### src/rtl/rv32i_types.sv
// Shared types for the rv32i pipeline slice.
// Holds the branch-predictor counter encoding and default sizes.
package rv32i_types;

  typedef enum logic [1:0] {
    SNT = 2'b00,
    WNT = 2'b01,
    WT  = 2'b10,
    ST  = 2'b11
  } bp_ctr_t;

  localparam int BP_IDX_BITS_DEFAULT  = 6;
  localparam int BP_CNT_WIDTH_DEFAULT = 32;

endpackage

### src/rtl/branch_predictor_if.sv
// Predict (IF side) and update (EX side) bundle of the branch predictor.
// master = pipeline, slave = predictor.
interface branch_predictor_if #(
  parameter int CNT_WIDTH = rv32i_types::BP_CNT_WIDTH_DEFAULT
);
  logic                 fetch_req;
  logic [31:0]          fetch_pc;
  logic                 pred_valid;
  logic                 pred_taken;
  logic [31:0]          pred_target;
  logic                 upd_valid;
  logic [31:0]          upd_pc;
  logic                 upd_taken;
  logic                 upd_pred_taken;
  logic [31:0]          upd_target;
  logic [CNT_WIDTH-1:0] mispredict_cnt;

  modport master (
    output fetch_req, fetch_pc,
    output upd_valid, upd_pc, upd_taken,
    output upd_pred_taken, upd_target,
    input  pred_valid, pred_taken, pred_target,
    input  mispredict_cnt
  );

  modport slave (
    input  fetch_req, fetch_pc,
    input  upd_valid, upd_pc, upd_taken,
    input  upd_pred_taken, upd_target,
    output pred_valid, pred_taken, pred_target,
    output mispredict_cnt
  );
endinterface

### src/rtl/bp_ctr_update.sv
// 2-bit saturating counter next-state.
// Shared by the table write path and the same-index bypass.
module bp_ctr_update
  import rv32i_types::*;
(
  input  bp_ctr_t cur_i,
  input  logic    taken_i,
  output bp_ctr_t nxt_o
);

  always_comb begin
    nxt_o = cur_i;
    unique case (cur_i)
      SNT: nxt_o = taken_i ? WNT : SNT;
      WNT: nxt_o = taken_i ? WT  : SNT;
      WT:  nxt_o = taken_i ? ST  : WNT;
      ST:  nxt_o = taken_i ? ST  : WT;
      default: nxt_o = cur_i;
    endcase
  end

endmodule

### src/rtl/branch_predictor.sv
// PC-indexed 2-bit counter branch predictor with write-first bypass.
// Optional BTB (tag + target per entry) enabled by defining BP_BTB_EN.
module branch_predictor
  import rv32i_types::*;
#(
  parameter int IDX_BITS  = BP_IDX_BITS_DEFAULT,
  parameter int CNT_WIDTH = BP_CNT_WIDTH_DEFAULT
) (
  input logic               clk,
  input logic               rst,
  branch_predictor_if.slave bp
);

  localparam int N = 1 << IDX_BITS;

  logic [IDX_BITS-1:0]  f_idx, u_idx;
  bp_ctr_t              ctr_q [N];
  bp_ctr_t              u_nxt, f_ctr;
  logic                 same_idx;
  logic                 pred_valid_q, pred_valid_d;
  logic                 pred_taken_q, pred_taken_d;
  logic [31:0]          pred_target_q, pred_target_d;
  logic [CNT_WIDTH-1:0] cnt_q, cnt_d;

  assign f_idx    = bp.fetch_pc[IDX_BITS+1:2];
  assign u_idx    = bp.upd_pc[IDX_BITS+1:2];
  assign same_idx = bp.upd_valid && (u_idx == f_idx);

  bp_ctr_update u_ctr_update (
    .cur_i   (ctr_q[u_idx]),
    .taken_i (bp.upd_taken),
    .nxt_o   (u_nxt)
  );

  assign f_ctr = same_idx ? u_nxt : ctr_q[f_idx];

`ifdef BP_BTB_EN
  localparam int TAG_W = 30 - IDX_BITS;

  logic             btb_v_q   [N];
  logic [TAG_W-1:0] btb_tag_q [N];
  logic [31:0]      btb_tgt_q [N];
  logic             btb_wr;
  logic             e_v, hit;
  logic [TAG_W-1:0] e_tag;
  logic [31:0]      e_tgt;
  logic             unused;

  assign btb_wr = bp.upd_valid && bp.upd_taken;
  assign unused = ^{bp.fetch_pc[1:0], bp.upd_pc[1:0]};

  // Entry seen by fetch reflects a same-cycle taken write.
  always_comb begin
    e_v   = btb_v_q[f_idx];
    e_tag = btb_tag_q[f_idx];
    e_tgt = btb_tgt_q[f_idx];
    if (btb_wr && u_idx == f_idx) begin
      e_v   = 1'b1;
      e_tag = bp.upd_pc[31:IDX_BITS+2];
      e_tgt = bp.upd_target;
    end
  end

  assign hit = e_v && (e_tag == bp.fetch_pc[31:IDX_BITS+2]);

  always_comb begin
    pred_taken_d  = bp.fetch_req && hit && f_ctr[1];
    pred_target_d = (bp.fetch_req && hit) ? e_tgt : 32'b0;
  end

  always_ff @(posedge clk) begin
    if (rst) begin
      for (int i = 0; i < N; i++) btb_v_q[i] <= 1'b0;
    end else if (btb_wr) begin
      btb_v_q[u_idx]   <= 1'b1;
      btb_tag_q[u_idx] <= bp.upd_pc[31:IDX_BITS+2];
      btb_tgt_q[u_idx] <= bp.upd_target;
    end
  end
`else
  logic unused;

  assign unused = ^{bp.fetch_pc[1:0], bp.fetch_pc[31:IDX_BITS+2],
                    bp.upd_pc[1:0], bp.upd_pc[31:IDX_BITS+2],
                    bp.upd_target};

  always_comb begin
    pred_taken_d  = bp.fetch_req && f_ctr[1];
    pred_target_d = 32'b0;
  end
`endif

  assign pred_valid_d = bp.fetch_req;

  always_comb begin
    cnt_d = cnt_q;
    if (bp.upd_valid && (bp.upd_taken != bp.upd_pred_taken)
        && (cnt_q != '1))
      cnt_d = cnt_q + 1'b1;
  end

  always_ff @(posedge clk) begin
    if (rst) begin
      for (int i = 0; i < N; i++) ctr_q[i] <= WNT;
      pred_valid_q  <= 1'b0;
      pred_taken_q  <= 1'b0;
      pred_target_q <= 32'b0;
      cnt_q         <= '0;
    end else begin
      if (bp.upd_valid) ctr_q[u_idx] <= u_nxt;
      pred_valid_q  <= pred_valid_d;
      pred_taken_q  <= pred_taken_d;
      pred_target_q <= pred_target_d;
      cnt_q         <= cnt_d;
    end
  end

  assign bp.pred_valid     = pred_valid_q;
  assign bp.pred_taken     = pred_taken_q;
  assign bp.pred_target    = pred_target_q;
  assign bp.mispredict_cnt = cnt_q;

endmodule

### src/flat_wrapper.sv
// flat-port wrapper written by rule: the top's interface ports become plain ports
module branch_predictor_flat import rv32i_types::*;
#(
  parameter int IDX_BITS  = BP_IDX_BITS_DEFAULT,
  parameter int CNT_WIDTH = BP_CNT_WIDTH_DEFAULT
)
  (clk, rst, bp_fetch_req, bp_fetch_pc, bp_upd_valid, bp_upd_pc, bp_upd_taken, bp_upd_pred_taken, bp_upd_target, bp_pred_valid, bp_pred_taken, bp_pred_target, bp_mispredict_cnt);
  branch_predictor_if #(.CNT_WIDTH(CNT_WIDTH)) bp_i ();
  input logic clk;
  input logic rst;
  input wire logic [$bits(bp_i.fetch_req)-1:0] bp_fetch_req;
  input wire logic [$bits(bp_i.fetch_pc)-1:0] bp_fetch_pc;
  input wire logic [$bits(bp_i.upd_valid)-1:0] bp_upd_valid;
  input wire logic [$bits(bp_i.upd_pc)-1:0] bp_upd_pc;
  input wire logic [$bits(bp_i.upd_taken)-1:0] bp_upd_taken;
  input wire logic [$bits(bp_i.upd_pred_taken)-1:0] bp_upd_pred_taken;
  input wire logic [$bits(bp_i.upd_target)-1:0] bp_upd_target;
  output wire logic [$bits(bp_i.pred_valid)-1:0] bp_pred_valid;
  output wire logic [$bits(bp_i.pred_taken)-1:0] bp_pred_taken;
  output wire logic [$bits(bp_i.pred_target)-1:0] bp_pred_target;
  output wire logic [$bits(bp_i.mispredict_cnt)-1:0] bp_mispredict_cnt;
  assign bp_i.fetch_req = bp_fetch_req;
  assign bp_i.fetch_pc = bp_fetch_pc;
  assign bp_i.upd_valid = bp_upd_valid;
  assign bp_i.upd_pc = bp_upd_pc;
  assign bp_i.upd_taken = bp_upd_taken;
  assign bp_i.upd_pred_taken = bp_upd_pred_taken;
  assign bp_i.upd_target = bp_upd_target;
  assign bp_pred_valid = bp_i.pred_valid;
  assign bp_pred_taken = bp_i.pred_taken;
  assign bp_pred_target = bp_i.pred_target;
  assign bp_mispredict_cnt = bp_i.mispredict_cnt;
  branch_predictor #(.IDX_BITS(IDX_BITS), .CNT_WIDTH(CNT_WIDTH)) u_core (.clk(clk), .rst(rst), .bp(bp_i));
endmodule
### config.mk
export PLATFORM = asap7
export DESIGN_NAME = branch_predictor_flat
export DESIGN_NICKNAME = d
export VERILOG_FILES = /design/src/rtl/rv32i_types.sv /design/src/rtl/branch_predictor_if.sv /design/src/rtl/bp_ctr_update.sv /design/src/rtl/branch_predictor.sv /design/src/flat_wrapper.sv
export SDC_FILE = /design/constraint.sdc
export NUM_CORES = 1
export LEC_CHECK = 0
export BUFFER_PORTS_ARGS = -buffer_cell BUFx2_ASAP7_75t_R
export CAP_MARGIN = 30
export CORE_MARGIN = 1.5
export CORE_UTILIZATION = 44
export CORNER = TC
export CTS_BUF_LIST = BUFx4_ASAP7_75t_R
export DETAILED_ROUTE_END_ITERATION = 7
export PLACE_DENSITY = 0.67
export SETUP_SLACK_MARGIN = 50.0
export SLEW_MARGIN = 10
export SYNTH_ARGS = -nofsm -noshare
export SYNTH_HDL_FRONTEND = slang
export SYNTH_HIERARCHICAL = 1
export SYNTH_MINIMUM_KEEP_SIZE = 0
export SYNTH_SLANG_ARGS = --single-unit
### constraint.sdc
# times in ps, capacitances in fF
create_clock -name clk -period 930 [get_ports clk]
set_input_delay 279 -clock clk [delete_from_list [all_inputs] [get_ports clk]]
set_output_delay 279 -clock clk [all_outputs]
set_load 5 [all_outputs]
* Word level (Yosys, flattened, before mapping)
Memories as Yosys holds them, arrays and structs flattened.
Index checks and enable logic that the tools add are counted.
** Operators by class
- $add $sub $neg :: 1
- Eq/ne operators :: 6
- Muxes and demuxes :: 14
- Reductions and logical operators :: 6
** Operator list (count)
- 32-bit by 1-bit adder with 32-bit output, second input constant :: 1
- 32-bit != test, second input constant :: 1
- 1-bit 2-to-1 mux :: 8
- 2-bit 2-to-1 mux :: 4
- 2-bit case mux with 4 select lines :: 1
- 6-bit equality test :: 1
- 6-bit 2-to-1 mux :: 1
- 2-bit equality test, second input constant :: 2
- 1-bit logical AND :: 4
- 2-bit by 1-bit equality test with 1-bit output, second input constant :: 1
- 2-bit logical NOT :: 1
- 2-bit OR reduction :: 1
- 1-bit != test :: 1
** Word-level totals
- Logic and storage cells :: 31
- Memories :: 1
- Register bits after elaboration :: 34
- Output and inout bits :: 66
- RAM bits :: 128
** Memories
- u_core.ctr_q :: words 64, width 2, read ports 2, clocked after Yosys merged registers in 0, wr ports 64, line branch_predictor.sv:17 : bp_ctr_t ctr_q [N];

* Logic depth before layout (Yosys ltp)
Gate-level depths: netlist (run 1).
- Word-level depth :: 5
- Mapped depth :: 14
- Gate-level depth less buffers :: 10

* Modules after synthesis
Netlist (run 1), hierarchy kept.
** Modules (own cells, without submodules)
- branch_predictor :: area an instance 135.434 um^2, cells each 1101, times used 1
- bp_ctr_update :: area an instance 0.321 um^2, cells each 3, times used 1

* Worst setup path after synthesis (run 1)
Ideal clock, no wire load.
- Path kind :: input port to flip-flop
- Start point :: input bp_upd_pc[4]
- End point :: memory u_core/ctr_q[49][0] (netlist bit)
- Setup slack :: 250.7 ps
- Path buffers :: 5
- Stages on the path :: 13
- Arrival :: 660.6 ps
- Setup time :: 18.8 ps
- Cell sequence :: BUFx2 > BUFx2 > NAND3x1 > BUFx2 > OAI22x1 > OR4x1 > AO222x2 > OR4x1 > INVx2 > MAJx2 > BUFx2 > BUFx2 > OA21x2
** RTL lines
- start: declaration :: line flat_wrapper.sv:14 : input wire logic [$bits(bp_i.upd_pc)-1:0] bp_upd_pc;
- end: declaration :: line branch_predictor.sv:17

==> results of run 1 <==
synth_stat cells, types with 3 or more instances:
| library cell | number | area share (%) |
|---|---|---|
| BUFx6f | 3 | 0.32 |
| OAI22x1 | 27 | 2.9 |
| INVx1 | 144 | 4.6 |
| AO21x1 | 35 | 2.3 |
| OAI21x1 | 55 | 4.7 |
| AND2x2 | 27 | 1.7 |
| OR2x2 | 22 | 1.4 |
| OA21x2 | 120 | 9.0 |
| NAND3x1 | 24 | 2.8 |
| OA211x2 | 56 | 4.8 |
| OR3x1 | 79 | 5.1 |
| AND3x1 | 43 | 2.8 |
| NAND2x1 | 65 | 4.2 |
| AO32x1 | 3 | 0.26 |
| XNOR2x2 | 11 | 1.3 |
| NOR3x1 | 4 | 0.47 |
| AND4x1 | 7 | 0.53 |
| BUFx2 | 104 | 5.6 |
| NOR2x1 | 28 | 1.8 |
| OA33x2 | 3 | 0.32 |
| AOI21x1 | 4 | 0.34 |
| DFFHQNx1 | 162 | 35 |
| OR5x1 | 12 | 1.0 |
| OA22x2 | 20 | 2.1 |
| AO31x2 | 4 | 0.69 |
| AOI211x1 | 3 | 0.39 |
| OR4x1 | 17 | 1.3 |
sequential cells by signal, summed over array words and instances (netlist names):
register                  count
u_core/bp.pred_taken          1
u_core/bp.pred_valid          1
u_core/ctr_q                128
u_core/bp.mispredict_cnt     32
path summary, 6_finish.rpt:
kind / slack (ps) / cells past startpoint / startpoint / to
setup / recovery: 219 / 13 / bp_upd_pc[4] / u_core/ctr_q[52][0]
hold / removal: 59 / 1 / u_core/bp.mispredict_cnt[16] / u_core/bp.mispredict_cnt[16]
hold reg to reg: 59 / 1 / u_core/bp.mispredict_cnt[16] / u_core/bp.mispredict_cnt[16]
setup reg to reg: 508 / 11 / u_core/ctr_q[47][0] / u_core/ctr_q[52][0]
area by class of cell:
class / instances / share of cell area [%]
flip-flops and latches: 162 / 33.4
clock inverters: 14 / 1.09
inverters: 145 / 4.52
repair buffers: 64 / 3.64
tie cells: 32 / 0.991
well taps: 128 / 2.64
multi-input cells: 689 / 52.4
clock buffers: 17 / 1.23
where the power goes:
part,total (W),internal [W],switching (W),leakage [nW]
logic,0.0000505,0.0000148,0.0000355,97.2
registers,0.000208,0.000206,0.00000123,35.0
clock network,0.000125,0.0000411,0.0000838,3.66
worst max-delay path, delay by kind of cell:
| kind | cells | cell delay (ps) |
|---|---|---|
| adder cells (fa/ha/maj) | 1 | 55 |
| buffers and inverters | 4 | 104 |
| AO/OA/AOI/OAI | 2 | 75 |
| AND/OR/NAND/NOR | 6 | 248 |
cells by family after synthesis:
| group | Yosys count | synth area share [%] |
|---|---|---|
| AND/OR/NAND/NOR | 332 | 23.5 |
| XOR/XNOR | 12 | 1.43 |
| flip-flops | 162 | 34.8 |
| buffers and inverters | 252 | 10.6 |
| adder cells (fa/ha/maj) | 2 | 0.193 |
| other | 1 | 0.0322 |
| AO/OA/AOI/OAI | 343 | 29.5 |
per-layer routing:
metal  wire (um)  share of wire, %  global-route usage (%)  vias up
M1             -                 -                       -     3786
M2          1280                40                    21.1     5601
M3          1550                48                    17.7      626
M4           333                10                    2.67       62
M5            66               2.0                    1.85        0
M6             0                 0                       0        0
M7             0                 0                       0        -
stage by stage:
step / hold slack [ps] / cell area, um^2 / util (%)
after global placement: 58.0 / 138 / 45.5
after global routing: 59.8 / 141 / 46.6
after detailed placement: 58.4 / 138 / 45.5
after CTS: 57.9 / 141 / 46.6
final: 58.9 / 141 / 46.6
after floorplan: 54.7 / 137 / -
==> impl_metrics.py, run 1 <==
metrics = {
    "run_status": {
        "status": "complete, no violations",
    },
    "logic_synthesis": {
        "postSynth.asyncResetShare_pct": 0,
        "ys.flop_type": "DFFHQNx1",
        "yosysWarningCount": 34,
        "syn_inst": 1104,
        "ys_ff_latch": 162,
        "syn_area_um2": 136,
        "ys_types": 41,
        "yosysSeqAreaShare_pct": 34.8,
        "avgSynthCellArea_um2": 0.123,
    },
    "critical_path": {
        "critPathLaunchType": "input port",
        "cp.arrival_ps": 776,
        "path_cells": "BUFx2 > BUFx3 > NOR2x1 > NAND2x1 > OAI22x1 > OR4x1 > AO222x2 > OR4x1 > INVx2 > MAJx2 > BUFx6f > NOR2x1 > NOR2x1",
        "required_ps": 995,
        "worstSetupEndpointType": "flip-flop",
        "worstSetupPathType": "input port to flip-flop",
        "worstPathMaxFanout": 32,
        "slowest_stage": "NAND2x1",
        "worst_path_largest_cell_delay_ps": 93,
        "path_common_cell": "NOR2x1",
    },
    "cts": {
        "clk_pin_slew_ps": 28,
        "clk_latency_ps": 80,
        "ctsHoldBuffers": 0,
        "clockBufferDepth": 2,
        "cts_resized": 0,
        "cts_sinks": 162,
        "cts_buffers": 17,
        "cts_root_buffer": "BUFx4",
        "cts_setup_buffers": 0,
        "htreeDepth": 4,
        "cts_tree": "built",
    },
    "layout": {
        "num-nets-final": 1213,
        "final_cell_mix": "DFFHQNx1 (162), INVx1 (143), OA21x2 (120), OR3x1 (79), NAND2x1 (65)",
        "drive_gt1_share_pct": 33.1,
        "seq_area_um2": 47.2,
        "instances_no_fill": 1251,
        "areaGrowthSynthToFinish_pct": 4.07,
        "nFillCells": 1548,
        "final_common_cell": "DFFHQNx1",
        "multi_input_area_um2": 74.1,
        "antenna_cells": 0,
    },
    "power_and_ir_drop": {
        "cellLeakagePower_nw": 136,
        "power.density_nw_per_um2": 2710,
        "ir_drop_mv": 0.868,
        "power_w": 0.000383,
    },
    "routing": {
        "drc": 0,
        "first_pass_iters": 4,
        "wl_um": 3230,
        "vias": 10100,
        "drt_iter0_markers": 235,
        "via_per_inst": 8.05,
        "avgRoutedWirePerCell_um": 2.58,
        "antenna_left": 0,
    },
    "sta": {
        "rsz0062_at_grt": "false",
        "final-hold-violation-count": 0,
        "clock_skew_ps": 7.00,
        "setup_viol": 0,
        "worst_pin_slew_ps": 198,
        "slew_viol_final": 0,
        "period_minus_slack_ps": 711,
        "min_period_over_period_pct": 76.5,
        "setup-tns-final_ps": 0,
        "clock.fmax_ghz": 1.41,
        "max_slew_margin_pct": 38.2,
        "setup_slack_ps": 219,
    },
    "global_routing": {
        "grt_pass1_wl_um": 4820,
        "grt_max_degree": 92,
        "grtUsageTotal_pct": 8.93,
        "grt_pass1_vias": 8689,
        "overflow": 0,
    },
    "die": {
        "dieArea_um2": 423,
        "fp.dieW_um": 20.6,
        "core_area_um2": 303,
        "start_util_pct": 44.8,
        "rows": 64,
        "io_pins": 168,
        "die_h_um": 20.6,
    },
    "place": {
        "dp.cells": 1220,
        "pre_cts_ws_ps": 136,
        "gp_congestion": 0.585,
        "port_buffers": 51,
        "hpwl_um": 2160,
    },
    "run": {
        "drv_cap": 0,
    },
    "hold_path": {
        "hold_path_class": "flip-flop to flip-flop",
    },
}
Note: power is estimated with default switching activity, not from simulation.
==> run 2: changes to the inputs <==
--- a/config.mk
+++ b/config.mk
@@ -5,6 +5,7 @@
 export SDC_FILE = /design/constraint.sdc
 export NUM_CORES = 1
 export LEC_CHECK = 0
+export ABC_AREA = 1
 export BUFFER_PORTS_ARGS = -buffer_cell BUFx2_ASAP7_75t_R
 export CAP_MARGIN = 30
 export CORE_MARGIN = 1.5
@@ -12,7 +13,7 @@
 export CORNER = TC
 export CTS_BUF_LIST = BUFx4_ASAP7_75t_R
 export DETAILED_ROUTE_END_ITERATION = 7
-export PLACE_DENSITY = 0.67
+export PLACE_DENSITY = 0.66
 export SETUP_SLACK_MARGIN = 50.0
 export SLEW_MARGIN = 10
 export SYNTH_ARGS = -nofsm -noshare
==> constraint.sdc (replaced) <==
# times in ps, capacitances in fF
create_clock -name clk -period 685 [get_ports clk]
set_input_delay 205.5 -clock clk [delete_from_list [all_inputs] [get_ports clk]]
set_output_delay 205.5 -clock clk [all_outputs]
set_load 5 [all_outputs]
==> run 2 against run 1 <==
Sequential power increased by 35%. Critical path depth unchanged. Power increased by 41%. Register-to-register slack got worse by 220 ps. Synthesized area increased by 13%. Hold slack got worse by 7.7 ps. Global-route usage about the same. Combinational power increased by 76%. Sequential share of layout area decreased by 3.8 points. Via count increased by 11%. Core utilization increased by 0.055 points. Critical path type unchanged. Critical endpoint is now u_core/ctr_q[52][1].
==> impl_metrics.py, run 2 <==
metrics = {
    "cts": {
        "cts_sinks": 162,
        "cts_resized": 0,
        "ctsHoldBuffers": 0,
        "cts_buffers": 17,
        "clk_pin_slew_ps": 30,
        "clk_latency_ps": 81,
        "cts_setup_buffers": 0,
        "clockBufferDepth": 2,
        "htreeDepth": 4,
        "cts_root_buffer": "BUFx4",
        "cts_tree": "built",
    },
    "layout": {
        "largest-register": "u_core/ctr_q",
        "largest_register_ffs": 128,
        "instances_no_fill": 1471,
        "seq_area_um2": 47.2,
        "final_common_cell": "NAND2x1",
        "multi_input_area_um2": 90.1,
        "areaGrowthSynthToFinish_pct": 3.99,
        "final_cell_mix": "NAND2x1 (188), DFFHQNx1 (162), INVx1 (139), NOR2x1 (124), OA21x2 (89)",
        "antenna_cells": 0,
        "nFillCells": 1826,
        "drive_gt1_share_pct": 23.4,
        "num-nets-final": 1424,
    },
    "critical_path": {
        "critPathLaunchType": "input port",
        "path_cells": "BUFx2 > INVx1 > AND3x1 > NAND2x1 > NAND3x1 > OAI21x1 > NAND2x1 > NOR2x1 > NAND2x1 > NOR2x1 > OAI21x1 > BUFx3 > AO32x1",
        "worstSetupPathType": "input port to flip-flop",
        "slowest_stage": "AND3x1",
        "cp.arrival_ps": 646,
        "worstSetupEndpointType": "flip-flop",
        "required_ps": 749,
        "worst_path_largest_cell_delay_ps": 89,
        "worstPathMaxFanout": 54,
        "path_common_cell": "NAND2x1",
    },
    "routing": {
        "antenna_left": 0,
        "wl_um": 3510,
        "first_pass_iters": 4,
        "drc": 0,
        "drt_iter0_markers": 193,
        "vias": 11200,
        "via_per_inst": 7.63,
        "avgRoutedWirePerCell_um": 2.38,
    },
    "place": {
        "gp_congestion": 0.570,
        "port_buffers": 51,
        "hpwl_um": 2380,
        "dp.cells": 1439,
    },
    "power_and_ir_drop": {
        "power_frac_seq_pct": 52.0,
        "cellLeakagePower_nw": 137,
        "sw_frac_of_total_pct": 32.9,
        "ir_drop_mv": 1.15,
        "clockPowerShare_pct": 31.5,
        "p_int_w": 0.000362,
        "power.density_nw_per_um2": 3380,
        "p_comb_share_pct": 16.5,
        "p_sw_w": 0.000178,
    },
    "run_status": {
        "status": "complete, no violations",
    },
    "sta": {
        "final-hold-violation-count": 0,
        "setup_viol": 0,
        "rsz0062_at_grt": "false",
        "worst_pin_slew_ps": 210,
        "slew_viol_final": 0,
        "period_minus_slack_ps": 583,
        "clock_skew_ps": 7.30,
        "max_slew_margin_pct": 34.5,
        "clock.fmax_ghz": 1.72,
        "min_period_over_period_pct": 85.0,
        "setup-tns-final_ps": 0,
    },
    "logic_synthesis": {
        "ys.flop_type": "DFFHQNx1",
        "ys_ff_latch": 162,
        "avgSynthCellArea_um2": 0.117,
        "synthTopCellsByArea": "DFFHQNx1 (31%), NAND2x1 (11%), NOR2x1 (7.1%)",
        "syn_area_um2": 153,
        "synth_top_area_cell": "DFFHQNx1",
        "yosysWarningCount": 34,
        "syn_inst": 1313,
        "ys_types": 32,
        "yosysSeqAreaShare_pct": 30.8,
        "yosysMostFrequentCell": "NAND2x1",
        "yosys.area.top_type_share_pct": 30.8,
        "synthTopCellsByCount": "NAND2x1 (188), DFFHQNx1 (162), INVx1 (141)",
        "postSynth.asyncResetShare_pct": 0,
    },
    "global_routing": {
        "grt_pass1_vias": 9931,
        "overflow": 0,
        "grt_pass1_wl_um": 5420,
        "grt_max_degree": 55,
        "grtUsageTotal_pct": 8.91,
    },
    "die": {
        "start_util_pct": 44.9,
        "rows": 68,
        "die_h_um": 21.7,
        "dieArea_um2": 470,
        "core_area_um2": 342,
        "io_pins": 168,
        "fp.dieW_um": 21.7,
    },
    "hold_path": {
        "hold_path_class": "flip-flop to flip-flop",
    },
    "run": {
        "drv_cap": 0,
    },
}
## run 2: layout make-up
class	instances	area share (%)
Tie cell	32	0.877
Inverter	145	4.05
Sequential cell	162	29.6
Multi-Input combinational cell	879	56.5
Tap cell	136	2.49
Clock inverter	15	1.11
Clock buffer	17	1.09
Timing Repair Buffer	85	4.30
## run 2: worst paths after layout
path                                          start             endpoint  slack (ps)  cells after the start
worst max-delay path                   bp_upd_pc[4]  u_core/ctr_q[52][1]         102                     13
worst max register to register  u_core/ctr_q[12][1]  u_core/ctr_q[52][1]         286                     12
worst min-delay path            u_core/ctr_q[27][1]  u_core/ctr_q[27][1]          51                      1
worst min register to register  u_core/ctr_q[27][1]  u_core/ctr_q[27][1]          51                      1
## run 2: logic make-up after synthesis
kind of cell,count (synthesis),synth area share (%)
buf+inv,271,10.4
xor+xnor,20,2.09
other cells,1,0.0285
flops,162,30.8
simple gates,476,28.4
compound gates,383,28.2
## run 2: power groups by stage
stage                      logic, W  clock network, W  registers [W]
final                     0.0000890          0.000170       0.000280
after global routing      0.0000925          0.000181       0.000280
after CTS                 0.0000883          0.000173       0.000280
after detailed placement  0.0000882                 0       0.000293
after global placement    0.0000882                 0       0.000293
after floorplan           0.0000795                 0       0.000293
## run 2: worst max-delay path: cells and delay by family
family | cells | cell delay [ps]
AOI/OAI and AO/OA | 3 | 78
buffers and inverters | 3 | 128
and+or+nand+nor | 7 | 215
## run 2: through the flow
| stage | area (um^2) | setup slack (ps) | utilization, % | total power (W) | hold WS (ps) |
|---|---|---|---|---|---|
| after floorplan | 155 | 89.3 | - | 0.000372 | 49.8 |
| after global placement | 156 | 38.9 | 45.6 | 0.000381 | 51.5 |
| after detailed placement | 156 | 34.0 | 45.6 | 0.000381 | 51.5 |
| after CTS | 160 | 123 | 46.6 | 0.000541 | 51.5 |
| after global routing | 160 | 103 | 46.6 | 0.000553 | 52.1 |
| final | 160 | 102 | 46.6 | 0.000539 | 51.3 |
## run 2: per-layer routing
layer | part of all wire (%) | GRT usage, % | routed length [um]
M7 | 0 | 0 | 0
M6 | 0 | 0 | 0
M5 | 2.8 | 2.31 | 99
M4 | 8.6 | 1.80 | 301
M3 | 47 | 17.2 | 1650
M2 | 41 | 22.1 | 1450
==> run 3: changes to the inputs <==
--- a/config.mk
+++ b/config.mk
@@ -5,7 +5,6 @@
 export SDC_FILE = /design/constraint.sdc
 export NUM_CORES = 1
 export LEC_CHECK = 0
-export ABC_AREA = 1
 export BUFFER_PORTS_ARGS = -buffer_cell BUFx2_ASAP7_75t_R
 export CAP_MARGIN = 30
 export CORE_MARGIN = 1.5
@@ -13,7 +12,7 @@
 export CORNER = TC
 export CTS_BUF_LIST = BUFx4_ASAP7_75t_R
 export DETAILED_ROUTE_END_ITERATION = 7
-export PLACE_DENSITY = 0.66
+export PLACE_DENSITY = 0.67
 export SETUP_SLACK_MARGIN = 50.0
 export SLEW_MARGIN = 10
 export SYNTH_ARGS = -nofsm -noshare
==> run 3 against run 2 <==
Routed wire length is 7.8% lower. Final area fell by 10%. Via count down 10%. Sequential share of layout area grew 3.3 points. Critical path type unchanged. Power shrank 2.7%. Combinational power down 19%. Largest power group unchanged. Worst setup slack better by 20 ps. Largest cell class unchanged. Critical endpoint is now u_core/ctr_q[25][1]. Highest routed layer is now M6. Die area fell by 10%. Sequential power hardly changed.
==> impl_metrics.py, run 3 (synthesis results as in run 1) <==
metrics = {
    "run_status": {
        "status": "complete, no violations",
    },
    "sta": {
        "min_period_over_period_pct": 82.1,
        "setup_slack_ps": 122,
        "max_slew_margin_pct": 36.1,
        "whs_ps": 57.3,
        "clock_skew_ps": 7.06,
        "period_minus_slack_ps": 563,
        "rsz0062_at_grt": "false",
        "slew_viol_final": 0,
        "setup-tns-final_ps": 0,
        "worst_pin_slew_ps": 205,
        "clock.fmax_ghz": 1.78,
        "setup_viol": 0,
        "final-hold-violation-count": 0,
    },
    "cts": {
        "ctsHoldBuffers": 0,
        "cts_buffers": 17,
        "cts_setup_buffers": 0,
        "cts_root_buffer": "BUFx4",
        "htreeDepth": 4,
        "clk_pin_slew_ps": 30,
        "clockBufferDepth": 2,
        "cts_sinks": 162,
        "cts_resized": 0,
        "cts_tree": "built",
        "clk_latency_ps": 80,
    },
    "layout": {
        "nFillCells": 1546,
        "final_cell_mix": "DFFHQNx1 (162), INVx1 (143), OA21x2 (120), OR3x1 (79), NAND2x1 (65)",
        "largest-register": "u_core/ctr_q",
        "final_common_cell": "DFFHQNx1",
        "instances_no_fill": 1272,
        "seq_area_um2": 47.2,
        "antenna_cells": 0,
        "multi_input_area_um2": 74.1,
        "largest_register_ffs": 128,
        "areaGrowthSynthToFinish_pct": 5.75,
        "num-nets-final": 1233,
        "fin_util_pct": 47.3,
        "drive_gt1_share_pct": 34.4,
    },
    "hold_path": {
        "hold_depth": 1,
        "hold_path_class": "flip-flop to flip-flop",
    },
    "global_routing": {
        "overflow": 0,
        "grt_max_degree": 65,
        "grt_pass1_wl_um": 4910,
        "grtUsageTotal_pct": 9.06,
        "grt_pass1_vias": 8916,
    },
    "place": {
        "hpwl_um": 2260,
        "dp.cells": 1240,
        "gp_congestion": 0.600,
        "port_buffers": 51,
        "pre_cts_ws_ps": 48.5,
    },
    "power_and_ir_drop": {
        "ir_drop_mv": 1.12,
        "power.density_nw_per_um2": 3660,
        "cellLeakagePower_nw": 140,
    },
    "routing": {
        "wl_m2_um": 1280,
        "via_per_inst": 7.93,
        "drt_iter0_markers": 217,
        "routed-wl-m3_um": 1560,
        "antenna_left": 0,
        "wl_um": 3240,
        "routed-wl-m4_um": 312,
        "first_pass_iters": 4,
        "vias": 10100,
        "drc": 0,
        "avgRoutedWirePerCell_um": 2.54,
    },
    "die": {
        "core_area_um2": 303,
        "dieArea_um2": 423,
        "fp.dieW_um": 20.6,
        "start_util_pct": 44.8,
        "rows": 64,
        "io_pins": 168,
        "die_h_um": 20.6,
    },
    "critical_path": {
        "worstPathMaxFanout": 24,
        "cp.arrival_ps": 634,
        "worstSetupPathType": "input port to flip-flop",
        "worstSetupEndpointType": "flip-flop",
        "ff2ff_path_depth": 6,
        "required_ps": 757,
        "critPathLaunchType": "input port",
    },
    "run": {
        "drv_cap": 0,
    },
}
-- run 3: cell types whose count changed in the layout (fill, tap and decap cells not counted), moves of 24 or more --
cell and change:
OA21x2 +31, AOI21x1 -67, NOR2x1 -96, AOI22x1 -24
OA211x2 +56, AO32x1 -51, AND2x2 -39, NAND2x1 -123
OR3x1 +77
-- run 3: cell type report --
| cell class | count | share of cell area [%] |
|---|---|---|
| tie | 32 | 0.975 |
| sequential | 162 | 32.9 |
| inverter | 145 | 4.45 |
| clock buffer | 18 | 1.28 |
| clock inverter | 14 | 1.21 |
| multi-input combinational | 689 | 51.6 |
| timing repair buffer | 84 | 4.97 |
| tap | 128 | 2.60 |
-- run 3: metal layers --
metal / GRT usage (%) / vias up / part of all wire [%]
M1: - / 3827 / -
M2: 21.2 / 5574 / 39
M3: 18.0 / 606 / 48
M4: 2.66 / 75 / 9.6
M5: 2.11 / 2 / 2.4
M6: 0 / 0 / 0.093
M7: 0 / - / 0
-- run 3: metrics by stage --
step | instance area [um^2] | total power, W
final | 144 | 0.000525
after global routing | 144 | 0.000538
after CTS | 144 | 0.000526
after detailed placement | 140 | 0.000366
after global placement | 140 | 0.000366
after floorplan | 137 | 0.000354
-- run 3: power breakdown --
group / internal [W] / switching [W] / leakage (nW)
logic: 0.0000231 / 0.0000492 / 101
registers: 0.000280 / 0.00000169 / 35.0
clock network: 0.0000582 / 0.000112 / 3.72
total: 0.000362 / 0.000163 / 140
-- run 3: final timing paths --
kind	startpoint	endpoint	slack [ps]
setup reg to reg	u_core/bp.mispredict_cnt[7]	u_core/bp.mispredict_cnt[15]	260
setup / recovery	bp_upd_pc[4]	u_core/ctr_q[25][1]	122
hold reg to reg	u_core/bp.mispredict_cnt[16]	u_core/bp.mispredict_cnt[16]	57
hold / removal	u_core/bp.mispredict_cnt[16]	u_core/bp.mispredict_cnt[16]	57
-- run 3: worst max-delay path: stages --
cell and delay [ps]:
BUFx2 26, BUFx3 30, NAND3x1 41, BUFx3 46
OAI22x1 17, OR4x1 44, AO22x1 30, OR4x1 46
MAJx2 68, BUFx6f 40, OA21x2 26
